<file path="src/rtl/mips_ctrl_pkg.sv">
// Shared encodings for the multicycle MIPS main control: states, opcodes,
// ALUOp codes used by the ALU control decoder, and the control vector layout.
package mips_ctrl_pkg;

  localparam logic [3:0] S_FETCH   = 4'd0;
  localparam logic [3:0] S_DECODE  = 4'd1;
  localparam logic [3:0] S_MEMADDR = 4'd2;
  localparam logic [3:0] S_MEMRD   = 4'd3;
  localparam logic [3:0] S_MEMWB   = 4'd4;
  localparam logic [3:0] S_MEMWR   = 4'd5;
  localparam logic [3:0] S_EXEC    = 4'd6;
  localparam logic [3:0] S_RCOMP   = 4'd7;
  localparam logic [3:0] S_BRANCH  = 4'd8;
  localparam logic [3:0] S_JUMP    = 4'd9;
  localparam logic [3:0] S_RST     = 4'd15;

  typedef enum logic [3:0] {
    ST_FETCH   = S_FETCH,
    ST_DECODE  = S_DECODE,
    ST_MEMADDR = S_MEMADDR,
    ST_MEMRD   = S_MEMRD,
    ST_MEMWB   = S_MEMWB,
    ST_MEMWR   = S_MEMWR,
    ST_EXEC    = S_EXEC,
    ST_RCOMP   = S_RCOMP,
    ST_BRANCH  = S_BRANCH,
    ST_JUMP    = S_JUMP,
    ST_RST     = S_RST
  } state_t;

  localparam logic [5:0] OP_RTYPE = 6'h00;
  localparam logic [5:0] OP_LW    = 6'h23;
  localparam logic [5:0] OP_SW    = 6'h2B;
  localparam logic [5:0] OP_BEQ   = 6'h04;
  localparam logic [5:0] OP_J     = 6'h02;

  // Opcodes the sequencer knows; anything else is flagged in DECODE
  localparam int NUM_LEGAL_OPS = 5;
  localparam logic [NUM_LEGAL_OPS*6-1:0] LEGAL_OPS = {OP_J, OP_BEQ, OP_SW, OP_LW, OP_RTYPE};

  localparam logic [1:0] ALUOP_ADD   = 2'b00;
  localparam logic [1:0] ALUOP_SUB   = 2'b01;
  localparam logic [1:0] ALUOP_FUNCT = 2'b10;

  localparam logic [1:0] PCSRC_ALU    = 2'b00;
  localparam logic [1:0] PCSRC_ALUOUT = 2'b01;
  localparam logic [1:0] PCSRC_JUMP   = 2'b10;

  localparam logic [1:0] ALUB_REGB    = 2'b00;
  localparam logic [1:0] ALUB_FOUR    = 2'b01;
  localparam logic [1:0] ALUB_IMM     = 2'b10;
  localparam logic [1:0] ALUB_IMM_SL2 = 2'b11;

  typedef struct packed {
    logic       pc_write;
    logic       pc_write_cond;
    logic       i_or_d;
    logic       mem_read;
    logic       mem_write;
    logic       mem_to_reg;
    logic       ir_write;
    logic       alu_src_a;
    logic       reg_write;
    logic       reg_dst;
    logic [1:0] pc_source;
    logic [1:0] alu_src_b;
    logic [1:0] alu_op;
  } ctrl_t;

  function automatic logic is_mem_op(input logic [5:0] op);
    return (op == OP_LW) || (op == OP_SW);
  endfunction

endpackage

</file>
<file path="src/rtl/mips_ctrl_decode.sv">
// Combinational decode of the current control state into the datapath control
// vector; only the FETCH strobes depend on mem_ready.
module mips_ctrl_decode
  import mips_ctrl_pkg::*;
(
  input  state_t state,
  input  logic   mem_ready,
  output ctrl_t  ctrl
);

  always_comb begin
    ctrl = '0;
    case (state)
      ST_FETCH: begin
        ctrl.mem_read  = 1'b1;
        ctrl.alu_src_b = ALUB_FOUR;
        ctrl.alu_op    = ALUOP_ADD;
        // Latch IR and advance PC only on the cycle the fetch completes
        ctrl.ir_write  = mem_ready;
        ctrl.pc_write  = mem_ready;
      end
      ST_DECODE: begin
        ctrl.alu_src_b = ALUB_IMM_SL2;
        ctrl.alu_op    = ALUOP_ADD;
      end
      ST_MEMADDR: begin
        ctrl.alu_src_a = 1'b1;
        ctrl.alu_src_b = ALUB_IMM;
        ctrl.alu_op    = ALUOP_ADD;
      end
      ST_MEMRD: begin
        ctrl.mem_read = 1'b1;
        ctrl.i_or_d   = 1'b1;
      end
      ST_MEMWB: begin
        ctrl.reg_write  = 1'b1;
        ctrl.mem_to_reg = 1'b1;
      end
      ST_MEMWR: begin
        ctrl.mem_write = 1'b1;
        ctrl.i_or_d    = 1'b1;
      end
      ST_EXEC: begin
        ctrl.alu_src_a = 1'b1;
        ctrl.alu_src_b = ALUB_REGB;
        ctrl.alu_op    = ALUOP_FUNCT;
      end
      ST_RCOMP: begin
        ctrl.reg_write = 1'b1;
        ctrl.reg_dst   = 1'b1;
      end
      ST_BRANCH: begin
        ctrl.alu_src_a     = 1'b1;
        ctrl.alu_op        = ALUOP_SUB;
        ctrl.pc_write_cond = 1'b1;
        ctrl.pc_source     = PCSRC_ALUOUT;
      end
      ST_JUMP: begin
        ctrl.pc_write  = 1'b1;
        ctrl.pc_source = PCSRC_JUMP;
      end
      default: ctrl = '0;
    endcase
  end

endmodule

</file>
<file path="src/rtl/mips_main_control.sv">
// Multicycle MIPS main control: state register, opcode-driven sequencing and
// the illegal-opcode flag; control outputs come from mips_ctrl_decode.
module mips_main_control
  import mips_ctrl_pkg::*;
(
  input  logic       clk,
  input  logic       rst_n,
  input  logic [5:0] Opcode,
  input  logic       MemReady,
  output logic       PCWrite,
  output logic       PCWriteCond,
  output logic       IorD,
  output logic       MemRead,
  output logic       MemWrite,
  output logic       MemtoReg,
  output logic       IRWrite,
  output logic       ALUSrcA,
  output logic       RegWrite,
  output logic       RegDst,
  output logic [1:0] PCSource,
  output logic [1:0] ALUSrcB,
  output logic [1:0] ALUOp,
  output logic       IllegalOp,
  output logic [3:0] State
);

  state_t state_reg;
  state_t state_next;
  ctrl_t  ctrl;

  logic [NUM_LEGAL_OPS-1:0] op_hit;
  logic                     op_legal;

  for (genvar gi = 0; gi < NUM_LEGAL_OPS; gi++) begin : g_legal
    assign op_hit[gi] = (Opcode == LEGAL_OPS[gi*6 +: 6]);
  end
  assign op_legal = |op_hit;

  always_ff @(posedge clk or negedge rst_n) begin
    if (!rst_n) state_reg <= ST_RST;
    else        state_reg <= state_next;
  end

  always_comb begin
    state_next = state_reg;
    case (state_reg)
      ST_RST:   state_next = ST_FETCH;
      ST_FETCH: if (MemReady) state_next = ST_DECODE;
      ST_DECODE: begin
        if (is_mem_op(Opcode)) state_next = ST_MEMADDR;
        else begin
          case (Opcode)
            OP_RTYPE: state_next = ST_EXEC;
            OP_BEQ:   state_next = ST_BRANCH;
            OP_J:     state_next = ST_JUMP;
            default:  state_next = ST_FETCH;
          endcase
        end
      end
      ST_MEMADDR: begin
        // Opcode is re-sampled here to pick the read or write leg
        case (Opcode)
          OP_LW:   state_next = ST_MEMRD;
          OP_SW:   state_next = ST_MEMWR;
          default: state_next = ST_FETCH;
        endcase
      end
      ST_MEMRD:  if (MemReady) state_next = ST_MEMWB;
      ST_MEMWB:  state_next = ST_FETCH;
      ST_MEMWR:  if (MemReady) state_next = ST_FETCH;
      ST_EXEC:   state_next = ST_RCOMP;
      ST_RCOMP:  state_next = ST_FETCH;
      ST_BRANCH: state_next = ST_FETCH;
      ST_JUMP:   state_next = ST_FETCH;
      default:   state_next = ST_FETCH;
    endcase
  end

  mips_ctrl_decode u_decode (
    .state     (state_reg),
    .mem_ready (MemReady),
    .ctrl      (ctrl)
  );

  // Write strobes are also gated by rst_n so a reset cuts them in the same cycle
  assign PCWrite     = ctrl.pc_write      & rst_n;
  assign PCWriteCond = ctrl.pc_write_cond & rst_n;
  assign MemWrite    = ctrl.mem_write     & rst_n;
  assign RegWrite    = ctrl.reg_write     & rst_n;
  assign IRWrite     = ctrl.ir_write      & rst_n;
  assign IorD        = ctrl.i_or_d;
  assign MemRead     = ctrl.mem_read;
  assign MemtoReg    = ctrl.mem_to_reg;
  assign ALUSrcA     = ctrl.alu_src_a;
  assign RegDst      = ctrl.reg_dst;
  assign PCSource    = ctrl.pc_source;
  assign ALUSrcB     = ctrl.alu_src_b;
  assign ALUOp       = ctrl.alu_op;

  assign IllegalOp   = (state_reg == ST_DECODE) && !op_legal;
  assign State       = state_reg;

endmodule
</file>
<file path="config.mk">
export PLATFORM = asap7
export DESIGN_NAME = mips_main_control
export DESIGN_NICKNAME = d
export VERILOG_FILES = /design/src/rtl/mips_ctrl_pkg.sv /design/src/rtl/mips_ctrl_decode.sv /design/src/rtl/mips_main_control.sv
export SDC_FILE = /design/constraint.sdc
export NUM_CORES = 1
export LEC_CHECK = 0
export ABC_AREA = 1
export BUFFER_PORTS_ARGS = -buffer_cell BUFx2_ASAP7_75t_R
export CAP_MARGIN = 20
export CORE_UTILIZATION = 45
export CORNER = BC
export DETAILED_ROUTE_END_ITERATION = 7
export GPL_TIMING_DRIVEN = 1
export HOLD_SLACK_MARGIN = 5.0
export PLACE_DENSITY = 0.77
export RECOVER_POWER = 50
export SLEW_MARGIN = 20
export SYNTH_ARGS = -nofsm -noshare
export SYNTH_HDL_FRONTEND = slang
export SYNTH_SLANG_ARGS = --single-unit
</file>
<file path="constraint.sdc">
# times in ps, capacitances in fF
create_clock -name clk -period 270 [get_ports clk]
set_input_delay 27 -clock clk [delete_from_list [all_inputs] [get_ports clk]]
set_output_delay 27 -clock clk [all_outputs]
set_load 5 [all_outputs]
</file>
==> results by group, run 1 <==
Run status
  • Status: complete, no violations

Power and ir drop
  • Design internal power: 0.000115 W
  • Clock power frac: 7.9%
  • Psw: 0.000175 W
  • VDD IR-drop max: 6.49 mV
  • Net Sw Frac: 60.3%
  • Power Density: 24800 mW/mm^2
  • Pleak: 6.80 nW
  • Comb pwr share: 77.3%
  • Sequential Power Share: 14.8%

Worst setup path
  • Worst path max stage delay: 51 ps
  • WS Path Type: reg -> out
  • CP Launch Type: register
  • Critical path cell sequence: INVx1 > NOR2x2 > NAND2x1 > NOR3x1 > BUFx2
  • Critical Path AT: 201 ps
  • Critical path capture point type: output pin
  • WP data required: 243 ps
  • Maximum fanout along the worst path: 5
  • CP max-delay cell: DFFASRHQNx1

Clock tree
  • Inserted Clock Buffers: 3
  • Post-CTS sizing: 0
  • CTS Root Cell: BUFx2
  • Clock Path Buffers: 2
  • Clock sinks: 4
  • CTS tree: done
  • H-tree depth: 1
  • CTS Hold Buffers Added: 0
  • Clock Latency Late Sink: 25 ps
  • Reg clk slew, reported paths: 7 ps
  • Setup repair bufs after CTS: 0

Route
  • Via density: 5.09
  • Initial DRC count: 12
  • Detail Route M3 WL: 81 um
  • M4 Wirelength: 16 um
  • Pre-antenna DRT Iters: 2
  • WL/cell: 1.19 um
  • M2 wire length: 67 um
  • DRT Wirelength: 172 um
  • Via count: 738
  • DR DRC count: 0
  • Detail Route Antenna Nets: 0
  • Top routing layer in use: M5

Synthesis
  • Synth Area per Inst: 0.106 um^2
  • Mapped cell area: 8.47 um^2
  • FF+latch count, synth: 4
  • Post-synthesis sequential area ratio: 17.9%
  • Gate Count Post-Synth: 80
  • Ys Warns: 1
  • Synth cell types: 19

GRT
  • Vias in the first global route: 746
  • Overflow after GRT: 0
  • Gr usage total: 5.92%
  • Largest net degree at the start of global routing: 10
  • First-pass GRT wire length: 315 um

Die
  • Initial Util: 49.0%
  • Row cnt: 15
  • I/O Pins: 30
  • Die area: 40.2 um^2
  • Die extent in x: 6.34 um
  • Die height: 6.34 um
  • Core box area: 17.3 um^2

Timing
  • Clk_skew: 0.854 ps
  • Final worst slack: 41.9 ps
  • RSZ-0062 raised after global routing: false
  • Peak Freq: 4380 MHz
  • Setup TNS: 0 ps
  • Max Slew Vio Count: 0
  • Clock period minus worst slack: 228 ps
  • Ratio of final minimum period to clock period: 84.5%
  • Final Setup Violations: 0
  • Fin. Hold Viols: 0
  • Slew @ Worst Pin: 61.2 ps
  • Worst slew margin: 80.9%

Job
  • Max Cap Viol: 0

Finish
  • Seq. cell area: 1.52 um^2
  • Ant diodes: 0
  • Max reg flops: 4
  • Multi-input gate area: 6.05 um^2
  • Commonest non-fill, non-tap cell in the layout: BUFx2
  • Ratio of cells with drive above 1 in the final layout: 39.1%
  • FILL cells: 124
  • Most frequent cells in the layout: 33 x BUFx2, 19 x NOR2x1, 11 x INVx1, 11 x NAND2x1, 6 x AND3x1
  • Layout Cells excl Fill: 145
  • Area Growth Syn to Fin: 38.4%
  • Total Nets Final: 126

Placed design
  • Routability cong.: 0.463
  • Hpwl dp: 157 um
  • Place WS: 83.9 ps
  • Buffers added on ports: 29
  • Cell total after placement: 141

Worst hold path
  • Worst hold path type: in -> async
## worst max-delay path, delay by kind of cell, from the launching register on
family | cells | cell delay, ps
buffers and inverters | 2 | 55
DFF | 1 | 51
and+or+nand+nor | 3 | 67
## metrics by stage
stage	util [%]	power (W)	hold WS (ps)	instance area (um^2)
3_3_place_gp	66.7	0.000269	32.9	11.5
2_1_floorplan	-	0.000219	1.21	8.60
4_1_cts	67.9	0.000294	5.46	11.7
5_1_grt	67.8	0.000302	17.0	11.7
6_report	67.8	0.000290	16.9	11.7
3_5_place_dp	66.7	0.000270	33.0	11.5
## power by group through the flow
stage | logic (W) | registers (W) | clock network [W]
after floorplan | 0.000177 | 0.0000426 | 0
after global placement | 0.000226 | 0.0000430 | 0
after detailed placement | 0.000227 | 0.0000434 | 0
after CTS | 0.000228 | 0.0000432 | 0.0000232
after global routing | 0.000234 | 0.0000438 | 0.0000246
final | 0.000224 | 0.0000430 | 0.0000230
## area by class of cell
type | instances | share of cell area (%)
Tap cell | 30 | 7.46
Timing Repair Buffer | 30 | 18.7
Inverter | 14 | 5.97
Clock buffer | 3 | 1.87
Multi-Input combinational cell | 60 | 51.6
Tie cell | 4 | 1.49
Sequential cell | 4 | 12.9
## logic make-up after synthesis
logic type	after synthesis	share of synthesized area, %
flops	4	17.9
compound gates	12	15.0
other cells	1	0.516
buf+inv	15	9.47
simple gates	48	57.1
## cells in the mapped netlist
cell type	n	share of area, %
INVx4	1	1.0
AND3x1	6	6.2
NAND2x1	11	11
INVx2	1	0.69
INVx3	2	1.7
NAND3x1	3	5.7
TIEHIx1	1	0.52
AND2x2	3	3.1
DFFASRHQNx1	4	18
NAND2x2	4	6.9
OAI21x1	4	5.5
AOI21x1	3	4.1
NOR2x2	2	3.4
BUFx2	1	0.86
OA21x2	1	1.2
NOR3x1	1	1.9
NOR2x1	18	19
AO21x1	4	4.1
INVx1	10	5.2
## layer usage
metal	global-route usage, %	vias to the layer above
M1	-	312
M2	12.3	362
M3	12.0	51
M4	2.16	13
M5	2.42	0
M6	0	0
M7	0	-
## worst paths after layout
check / start / end / slack (ps) / cells after the start
max: State[1]$_DFFE_PN1P_ / IllegalOp / 42 / 5
min: rst_n / State[3]$_DFFE_PN1P_ / 17 / 2
max reg2reg: State[1]$_DFFE_PN1P_ / State[2]$_DFFE_PN1P_ / 82 / 6
min reg2reg: State[2]$_DFFE_PN1P_ / State[2]$_DFFE_PN1P_ / 64 / 2
max in group asynchronous: rst_n / State[1]$_DFFE_PN1P_ / 234 / 2
min in group clk: Opcode[3] / State[2]$_DFFE_PN1P_ / 23 / 3
Note: power is estimated with default switching activity, not from simulation.
==> inputs of run 2 (changes only) <==
--- a/config.mk
+++ b/config.mk
@@ -5,7 +5,7 @@
 export SDC_FILE = /design/constraint.sdc
 export NUM_CORES = 1
 export LEC_CHECK = 0
-export ABC_AREA = 1
+export ABC_AREA = 0
 export BUFFER_PORTS_ARGS = -buffer_cell BUFx2_ASAP7_75t_R
 export CAP_MARGIN = 20
 export CORE_UTILIZATION = 45
@@ -13,7 +13,7 @@
 export DETAILED_ROUTE_END_ITERATION = 7
 export GPL_TIMING_DRIVEN = 1
 export HOLD_SLACK_MARGIN = 5.0
-export PLACE_DENSITY = 0.77
+export PLACE_DENSITY = 0.78
 export RECOVER_POWER = 50
 export SLEW_MARGIN = 20
 export SYNTH_ARGS = -nofsm -noshare
==> constraint.sdc (replaced) <==
# times in ps, capacitances in fF
create_clock -name clk -period 220 [get_ports clk]
set_input_delay 22 -clock clk [delete_from_list [all_inputs] [get_ports clk]]
set_output_delay 22 -clock clk [all_outputs]
set_load 5 [all_outputs]
==> results by group, run 2 <==
Run status
  • Status: complete, no violations (unchanged)

Worst setup path
  • CP Depth: 5 (unchanged)
  • Critical Path End: RegWrite (was IllegalOp)
  • CP Launch Type: register (unchanged)
  • Critical path cell sequence: BUFx3 > INVx1 > AND2x2 > AND4x1 > BUFx2 (was INVx1 > NOR2x2 > NAND2x1 > NOR3x1 > BUFx2)
  • Worst path max stage delay: 57 ps (was 51 ps)
  • Critical Path AT: 187 ps (was 201 ps)
  • Critical path capture point type: output pin (unchanged)
  • Maximum fanout along the worst path: 7 (was 5)
  • CP top delay family: buffers and inverters (was simple AND/OR/NAND/NOR gates)
  • Worst setup path start: State[2]$_DFFE_PN1P_ (was State[1]$_DFFE_PN1P_)
  • Critical path buffers and inverters: 3 (was 2)
  • CP max-delay cell: DFFASRHQNx1 (unchanged)
  • Reg2reg start: State[2]$_DFFE_PN1P_ (was State[1]$_DFFE_PN1P_)
  • Worst R2R Setup Slack: 34 ps (was 82 ps)
  • WP data required: 198 ps (was 243 ps)
  • WS Path Type: reg -> out (unchanged)
  • Reg2Reg Depth: 5 (was 6)
  • Worst r2r dst: State[2]$_DFFE_PN1P_ (unchanged)

Placed design
  • Cell total after placement: 136 (was 141)
  • Buffers added on ports: 29 (unchanged)
  • Routability cong.: 0.520 (was 0.463)
  • Hpwl dp: 167 um (was 157 um)
  • Area of placed instances: 11.1 um^2 (was 11.5 um^2)

Clock tree
  • Inserted Clock Buffers: 3 (unchanged)
  • Clock Latency Late Sink: 25 ps (about the same)
  • H-tree depth: 1 (unchanged)
  • CTS Root Cell: BUFx2 (unchanged)
  • Reg clk slew, reported paths: 7 ps (about the same)
  • Clock Path Buffers: 2 (unchanged)
  • Clock sinks: 4 (unchanged)
  • CTS tree: done (unchanged)

Finish
  • Layout Cells excl Fill: 140 (was 145)
  • Max reg flops: 4 (unchanged)
  • Final instance area: 11.3 um^2 (was 11.7 um^2)
  • Area Growth Syn to Fin: 42.3% (was 38.4%)
  • Ant diodes: 0 (unchanged)
  • Most frequent cells in the layout: 33 x BUFx2, 10 x INVx1, 10 x AND3x1 (was 33 x BUFx2, 19 x NOR2x1, 11 x INVx1, 11 x NAND2x1, 6 x AND3x1)
  • FILL cells: 114 (was 124)
  • Total Nets Final: 121 (was 126)
  • Commonest non-fill, non-tap cell in the layout: BUFx2 (unchanged)
  • Ratio of cells with drive above 1 in the final layout: 50.0% (was 39.1%)

Route
  • Via count: 857 (was 738)
  • WL/cell: 1.42 um (was 1.19 um)
  • DRT Wirelength: 199 um (was 172 um)
  • M2 wire length: 60 um (was 67 um)
  • Pre-antenna DRT Iters: 2 (unchanged)
  • Top routing layer in use: M5 (unchanged)
  • Detail Route M3 WL: 101 um (was 81 um)
  • DR DRC count: 0 (unchanged)
  • M4 Wirelength: 24 um (was 16 um)
  • Initial DRC count: 40 (was 12)
  • Via density: 6.12 (was 5.09)
  • Detail Route Antenna Nets: 0 (unchanged)

Synthesis
  • Post-synthesis sequential area ratio: 19.0% (was 17.9%)
  • Share of the synthesized area in the top cell type: 19.0% (was 18.6%)
  • Synth area leader: DFFASRHQNx1 (was NOR2x1)
  • Async SR Flop Fraction: 100% (unchanged)
  • Top_reg_cell synth: DFFASRHQNx1 (unchanged)
  • Largest cells by area after synthesis: DFFASRHQNx1 19%, AND3x1 11%, AND2x2 7.7% (was NOR2x1 19%, DFFASRHQNx1 18%, NAND2x1 11%)
  • Synth Area per Inst: 0.106 um^2 (about the same)
  • Synth top cells by count: 10 x AND3x1, 9 x INVx1, 7 x AND2x2 (was 18 x NOR2x1, 11 x NAND2x1, 10 x INVx1)
  • Mapped cell area: 7.96 um^2 (was 8.47 um^2)
  • Synth cell types: 25 (was 19)
  • Ys Warns: 1 (unchanged)
  • FF+latch count, synth: 4 (unchanged)
  • Gate Count Post-Synth: 75 (was 80)
  • Most common cell in the netlist: AND3x1 (was NOR2x1)

Power and ir drop
  • Clock power frac: 13.4% (was 7.9%)
  • Pleak: 7.37 nW (was 6.80 nW)
  • Psw: 0.000106 W (was 0.000175 W)
  • Power Density: 18900 mW/mm^2 (was 24800 mW/mm^2)
  • Comb pwr share: 73.1% (was 77.3%)
  • VDD IR-drop max: 5.20 mV (was 6.49 mV)
  • Design internal power: 0.000108 W (was 0.000115 W)
  • Net Sw Frac: 49.5% (was 60.3%)
  • Sequential Power Share: 13.5% (was 14.8%)

Die
  • Die height: 6.21 um (was 6.34 um)
  • Initial Util: 47.3% (was 49.0%)
  • Die area: 38.5 um^2 (was 40.2 um^2)
  • I/O Pins: 30 (unchanged)
  • Die extent in x: 6.21 um (was 6.34 um)
  • Core box area: 16.8 um^2 (was 17.3 um^2)
  • Row cnt: 15 (unchanged)

Timing
  • Hold WS: 11.5 ps (was 16.9 ps)
  • Max Slew Vio Count: 0 (unchanged)
  • Clock period minus worst slack: 209 ps
  • Final Setup Violations: 0 (unchanged)
  • RSZ-0062 raised after global routing: false (unchanged)
  • Peak Freq: 4790 MHz
  • Slew @ Worst Pin: 45.6 ps (was 61.2 ps)
  • Ratio of final minimum period to clock period: 94.9%
  • Worst slew margin: 85.7% (was 80.9%)
  • Clk_skew: 0.896 ps (was 0.854 ps)
  • Fin. Hold Viols: 0 (unchanged)
  • Setup TNS: 0 ps (unchanged)

Worst hold path
  • Worst hold path type: in -> async (unchanged)

GRT
  • First-pass GRT wire length: 328 um (was 315 um)
  • Gr usage total: 6.81% (was 5.92%)
  • Largest net degree at the start of global routing: 14 (was 10)
  • Vias in the first global route: 823 (was 746)
  • Overflow after GRT: 0 (unchanged)

Job
  • Max Cap Viol: 0 (unchanged)
-- run 2: area by class of cell --
type	count	area (um^2)	area share, %
Sequential cell	4	1.52	13.4
Tap cell	30	0.875	7.72
Inverter	10	0.437	3.86
Clock buffer	3	0.219	1.93
Tie cell	4	0.175	1.54
Multi-Input combinational cell	55	5.57	49.2
Timing Repair Buffer	34	2.54	22.4
-- run 2: per-layer routing --
metal  up-vias  GRT usage [%]
M7           -              0
M6           0              0
M1         337              -
M2         426           13.0
M3          73           14.8
M5           0           2.16
M4          21           3.04
-- run 2: through the flow --
stage               util, %  power, W  setup slack [ps]
floorplan                 -  0.000146              38.6
global placement       65.6  0.000186              39.5
global route           67.3  0.000221              4.78
CTS                    67.4  0.000214              12.7
finish                 67.3  0.000214              11.1
detailed placement     65.6  0.000185              37.7
-- run 2: how the worst min path moves through the flow --
stage                     start                   end  slack [ps]  cells after the start
after floorplan           rst_n  State[0]$_DFFE_PN1P_          -4                      0
after global placement    rst_n  State[2]$_DFFE_PN1P_          28                      1
after detailed placement  rst_n  State[0]$_DFFE_PN1P_          28                      1
after CTS                 rst_n  State[0]$_DFFE_PN1P_          12                      2
after global routing      rst_n  State[3]$_DFFE_PN1P_          12                      2
final                     rst_n  State[0]$_DFFE_PN1P_          11                      2
-- run 2: cell families (layout without fill, tap and decap cells) --
group	Yosys count	after routing	share of synthesized area (%)
and+or+nand+nor	40	40	48.4
buffers and inverters	15	47	10.4
AOI/OAI and AO/OA	13	13	17.6
DFF	4	4	19.0
xor gates and xnor gates	2	2	4.03
other	1	4	0.549
-- run 2: power by group through the flow --
stage	Combinational (W)	Clock [W]	Sequential, W
2_1_floorplan	0.000115	0	0.0000305
5_1_grt	0.000162	0.0000301	0.0000291
4_1_cts	0.000157	0.0000286	0.0000289
6_report	0.000156	0.0000287	0.0000288
3_3_place_gp	0.000156	0	0.0000292
3_5_place_dp	0.000156	0	0.0000291
-- run 2: repair_timing --
action,4_1_cts,5_1_grt
resized for setup,0,0
endpoints found under the hold margin,4,0
setup buffers,0,0
hold buffers,1,0
-- run 2: worst register-to-register path: stages (launching register included) --
cell         delay (ps)
DFFASRHQNx1          56
NAND2x1              21
OR5x1                42
OA211x2              30
OAI21x1               9
OR4x2                13
==> inputs of run 3 (changes only) <==
--- a/config.mk
+++ b/config.mk
@@ -5,16 +5,17 @@
 export SDC_FILE = /design/constraint.sdc
 export NUM_CORES = 1
 export LEC_CHECK = 0
-export ABC_AREA = 0
+export ABC_AREA = 1
 export BUFFER_PORTS_ARGS = -buffer_cell BUFx2_ASAP7_75t_R
 export CAP_MARGIN = 20
-export CORE_UTILIZATION = 45
+export CORE_UTILIZATION = 39
 export CORNER = BC
 export DETAILED_ROUTE_END_ITERATION = 7
 export GPL_TIMING_DRIVEN = 1
 export HOLD_SLACK_MARGIN = 5.0
-export PLACE_DENSITY = 0.78
+export PLACE_DENSITY = 0.68
 export RECOVER_POWER = 50
+export SETUP_SLACK_MARGIN = 10.0
 export SLEW_MARGIN = 20
 export SYNTH_ARGS = -nofsm -noshare
 export SYNTH_HDL_FRONTEND = slang
==> results by group, run 3 (synthesized netlist as in run 1, its figures left out) <==
Power and ir drop
  • Comb pwr share: 77.4% (was 73.1%)
  • Sequential Power Share: 14.8% (was 13.5%)
  • Power Density: 30500 mW/mm^2 (was 18900 mW/mm^2)
  • Design internal power: 0.000143 W (was 0.000108 W)
  • Clock power frac: 7.9% (was 13.4%)
  • Psw: 0.000219 W (was 0.000106 W)
  • Net Sw Frac: 60.4% (was 49.5%)
  • Pleak: 6.91 nW (was 7.37 nW)
  • VDD IR-drop max: 8.71 mV (was 5.20 mV)

Clock tree
  • CTS Root Cell: BUFx2 (unchanged)
  • CTS tree: done (unchanged)
  • Clock Latency Late Sink: 25 ps (about the same)
  • Inserted Clock Buffers: 3 (unchanged)
  • Clock Path Buffers: 2 (unchanged)
  • Reg clk slew, reported paths: 7 ps (about the same)
  • H-tree depth: 1 (unchanged)
  • Clock sinks: 4 (unchanged)

Worst setup path
  • Maximum fanout along the worst path: 5 (was 7)
  • CP Launch Type: register (unchanged)
  • Critical Path AT: 182 ps (was 187 ps)
  • Worst path max stage delay: 56 ps (was 57 ps)
  • CP max-delay cell: DFFASRHQNx1 (unchanged)
  • CP top delay family: simple AND/OR/NAND/NOR gates (was buffers and inverters)
  • WP data required: 198 ps (about the same)
  • Critical path cell sequence: NAND2x1 > INVx2 > NAND2x2 > NOR3x1 > BUFx2 (was BUFx3 > INVx1 > AND2x2 > AND4x1 > BUFx2)
  • Critical path capture point type: output pin (unchanged)
  • Critical path buffers and inverters: 2 (was 3)
  • WS Path Type: reg -> out (unchanged)

Worst hold path
  • Worst hold path type: in -> async (unchanged)

Timing
  • Ratio of final minimum period to clock period: 92.8% (was 94.9%)
  • Clock period minus worst slack: 204 ps (was 209 ps)
  • Fin. Hold Viols: 0 (unchanged)
  • Setup TNS: 0 ps (unchanged)
  • Slew @ Worst Pin: 61.7 ps (was 45.6 ps)
  • RSZ-0062 raised after global routing: false (unchanged)
  • Final Setup Violations: 0 (unchanged)
  • Worst slew margin: 80.7% (was 85.7%)
  • Max Slew Vio Count: 0 (unchanged)
  • Hold WS: 11.8 ps (was 11.5 ps)
  • Clk_skew: 0.805 ps (was 0.896 ps)
  • Peak Freq: 4900 MHz (was 4790 MHz)

Finish
  • Commonest non-fill, non-tap cell in the layout: BUFx2 (unchanged)
  • Max reg flops: 4 (unchanged)
  • Multi-input gate area: 6.11 um^2 (was 5.57 um^2)
  • Area Growth Syn to Fin: 40.1% (was 42.3%)
  • Ant diodes: 0 (unchanged)
  • FILL cells: 142 (was 114)
  • Total Nets Final: 126 (was 121)
  • Seq. cell area: 1.52 um^2 (unchanged)
  • Ratio of cells with drive above 1 in the final layout: 40.9% (was 50.0%)
  • Layout Cells excl Fill: 147 (was 140)
  • Most frequent cells in the layout: 33 x BUFx2, 19 x NOR2x1, 10 x INVx1, 10 x NAND2x1, 6 x AND3x1 (was 33 x BUFx2, 10 x INVx1, 10 x AND3x1)

Run status
  • Status: complete, no violations (unchanged)

Placed design
  • Cell total after placement: 143 (was 136)
  • Hpwl dp: 164 um (was 167 um)
  • Routability cong.: 0.472 (was 0.520)
  • Buffers added on ports: 29 (unchanged)

Route
  • WL/cell: 1.22 um (was 1.42 um)
  • Via count: 744 (was 857)
  • Initial DRC count: 10 (was 40)
  • M2 wire length: 63 um (was 60 um)
  • DRT Wirelength: 180 um (was 199 um)
  • Detail Route Antenna Nets: 0 (unchanged)
  • M4 Wirelength: 19 um (was 24 um)
  • Detail Route M3 WL: 86 um (was 101 um)
  • Via density: 5.06 (was 6.12)
  • Pre-antenna DRT Iters: 2 (unchanged)
  • DR DRC count: 0 (unchanged)

Job
  • Max Cap Viol: 0 (unchanged)

Die
  • Die area: 44.4 um^2 (was 38.5 um^2)
  • Core box area: 19.8 um^2 (was 16.8 um^2)
  • Die height: 6.66 um (was 6.21 um)
  • I/O Pins: 30 (unchanged)
  • Die extent in x: 6.66 um (was 6.21 um)
  • Initial Util: 42.7% (was 47.3%)
  • Row cnt: 16 (was 15)

GRT
  • Largest net degree at the start of global routing: 10 (was 14)
  • Gr usage total: 5.38% (was 6.81%)
  • Overflow after GRT: 0 (unchanged)
  • First-pass GRT wire length: 300 um (was 328 um)
  • Vias in the first global route: 747 (was 823)
run 3: cell count changes in the layout (fill, tap and decap cells not counted), moves of 3 or more:
| cell | previous run | this run |
|---|---|---|
| AND2x2 | 7 | 3 |
| AND3x1 | 10 | 6 |
| AND4x1 | 4 | 0 |
| AOI21x1 | 0 | 3 |
| BUFx3 | 4 | 0 |
| NAND2x1 | 3 | 10 |
| NAND2x2 | 0 | 5 |
| NOR2x1 | 3 | 19 |
| OA211x2 | 4 | 0 |
| OR3x1 | 4 | 0 |
| OR5x1 | 4 | 0 |
run 3: routing by layer:
| layer | vias to the layer above | global-route usage [%] | part of all wire, % |
|---|---|---|---|
| M5 | 0 | 2.68 | 6.1 |
| M3 | 50 | 10.4 | 48 |
| M7 | - | 0 | 0 |
| M4 | 16 | 3.01 | 11 |
| M2 | 366 | 10.4 | 35 |
| M6 | 0 | 0 | 0 |
| M1 | 312 | - | - |
run 3: what timing repair did:
action,CTS,global route
hold endpoints to repair,4,0
hold buffers,1,0
endpoints found under the setup margin,1,1
setup buffers,0,0
resized for setup,1,1
run 3: worst paths after layout:
check / start / to / slack (ps) / cells past startpoint
worst max-delay path: State[2]$_DFFE_PN1P_ / IllegalOp / 16 / 5
worst min-delay path: rst_n / State[3]$_DFFE_PN1P_ / 12 / 2
worst max register to register: State[0]$_DFFE_PN1P_ / State[2]$_DFFE_PN1P_ / 40 / 6
worst min register to register: State[2]$_DFFE_PN1P_ / State[2]$_DFFE_PN1P_ / 66 / 2
max in group asynchronous: rst_n / State[2]$_DFFE_PN1P_ / 190 / 2
min in group clk: Opcode[3] / State[2]$_DFFE_PN1P_ / 17 / 3
run 3: metrics by stage:
stage               instance area [um^2]  total power (W)  utilization, %  setup WS, ps
detailed placement                  11.6         0.000333            58.4          37.0
global route                        11.9         0.000377            59.9          8.60
floorplan                           8.60         0.000269               -          40.1
CTS                                 11.9         0.000366            60.1          17.0
global placement                    11.6         0.000331            58.4          39.8
finish                              11.9         0.000362            59.9          15.9
run 3: cell type report:
cell class | instances | share of cell area, %
Tie cell | 4 | 1.47
Multi-Input combinational cell | 60 | 51.5
Tap cell | 32 | 7.86
Timing Repair Buffer | 30 | 18.4
Inverter | 14 | 6.14
Sequential cell | 4 | 12.8
Clock buffer | 3 | 1.84
run 3: power by group through the flow:
stage / sequential (W) / combinational, W / clock [W]
after global routing: 0.0000541 / 0.000292 / 0.0000303
after detailed placement: 0.0000536 / 0.000279 / 0
after global placement: 0.0000530 / 0.000278 / 0
final: 0.0000535 / 0.000280 / 0.0000285
after CTS: 0.0000533 / 0.000284 / 0.0000286
after floorplan: 0.0000523 / 0.000217 / 0
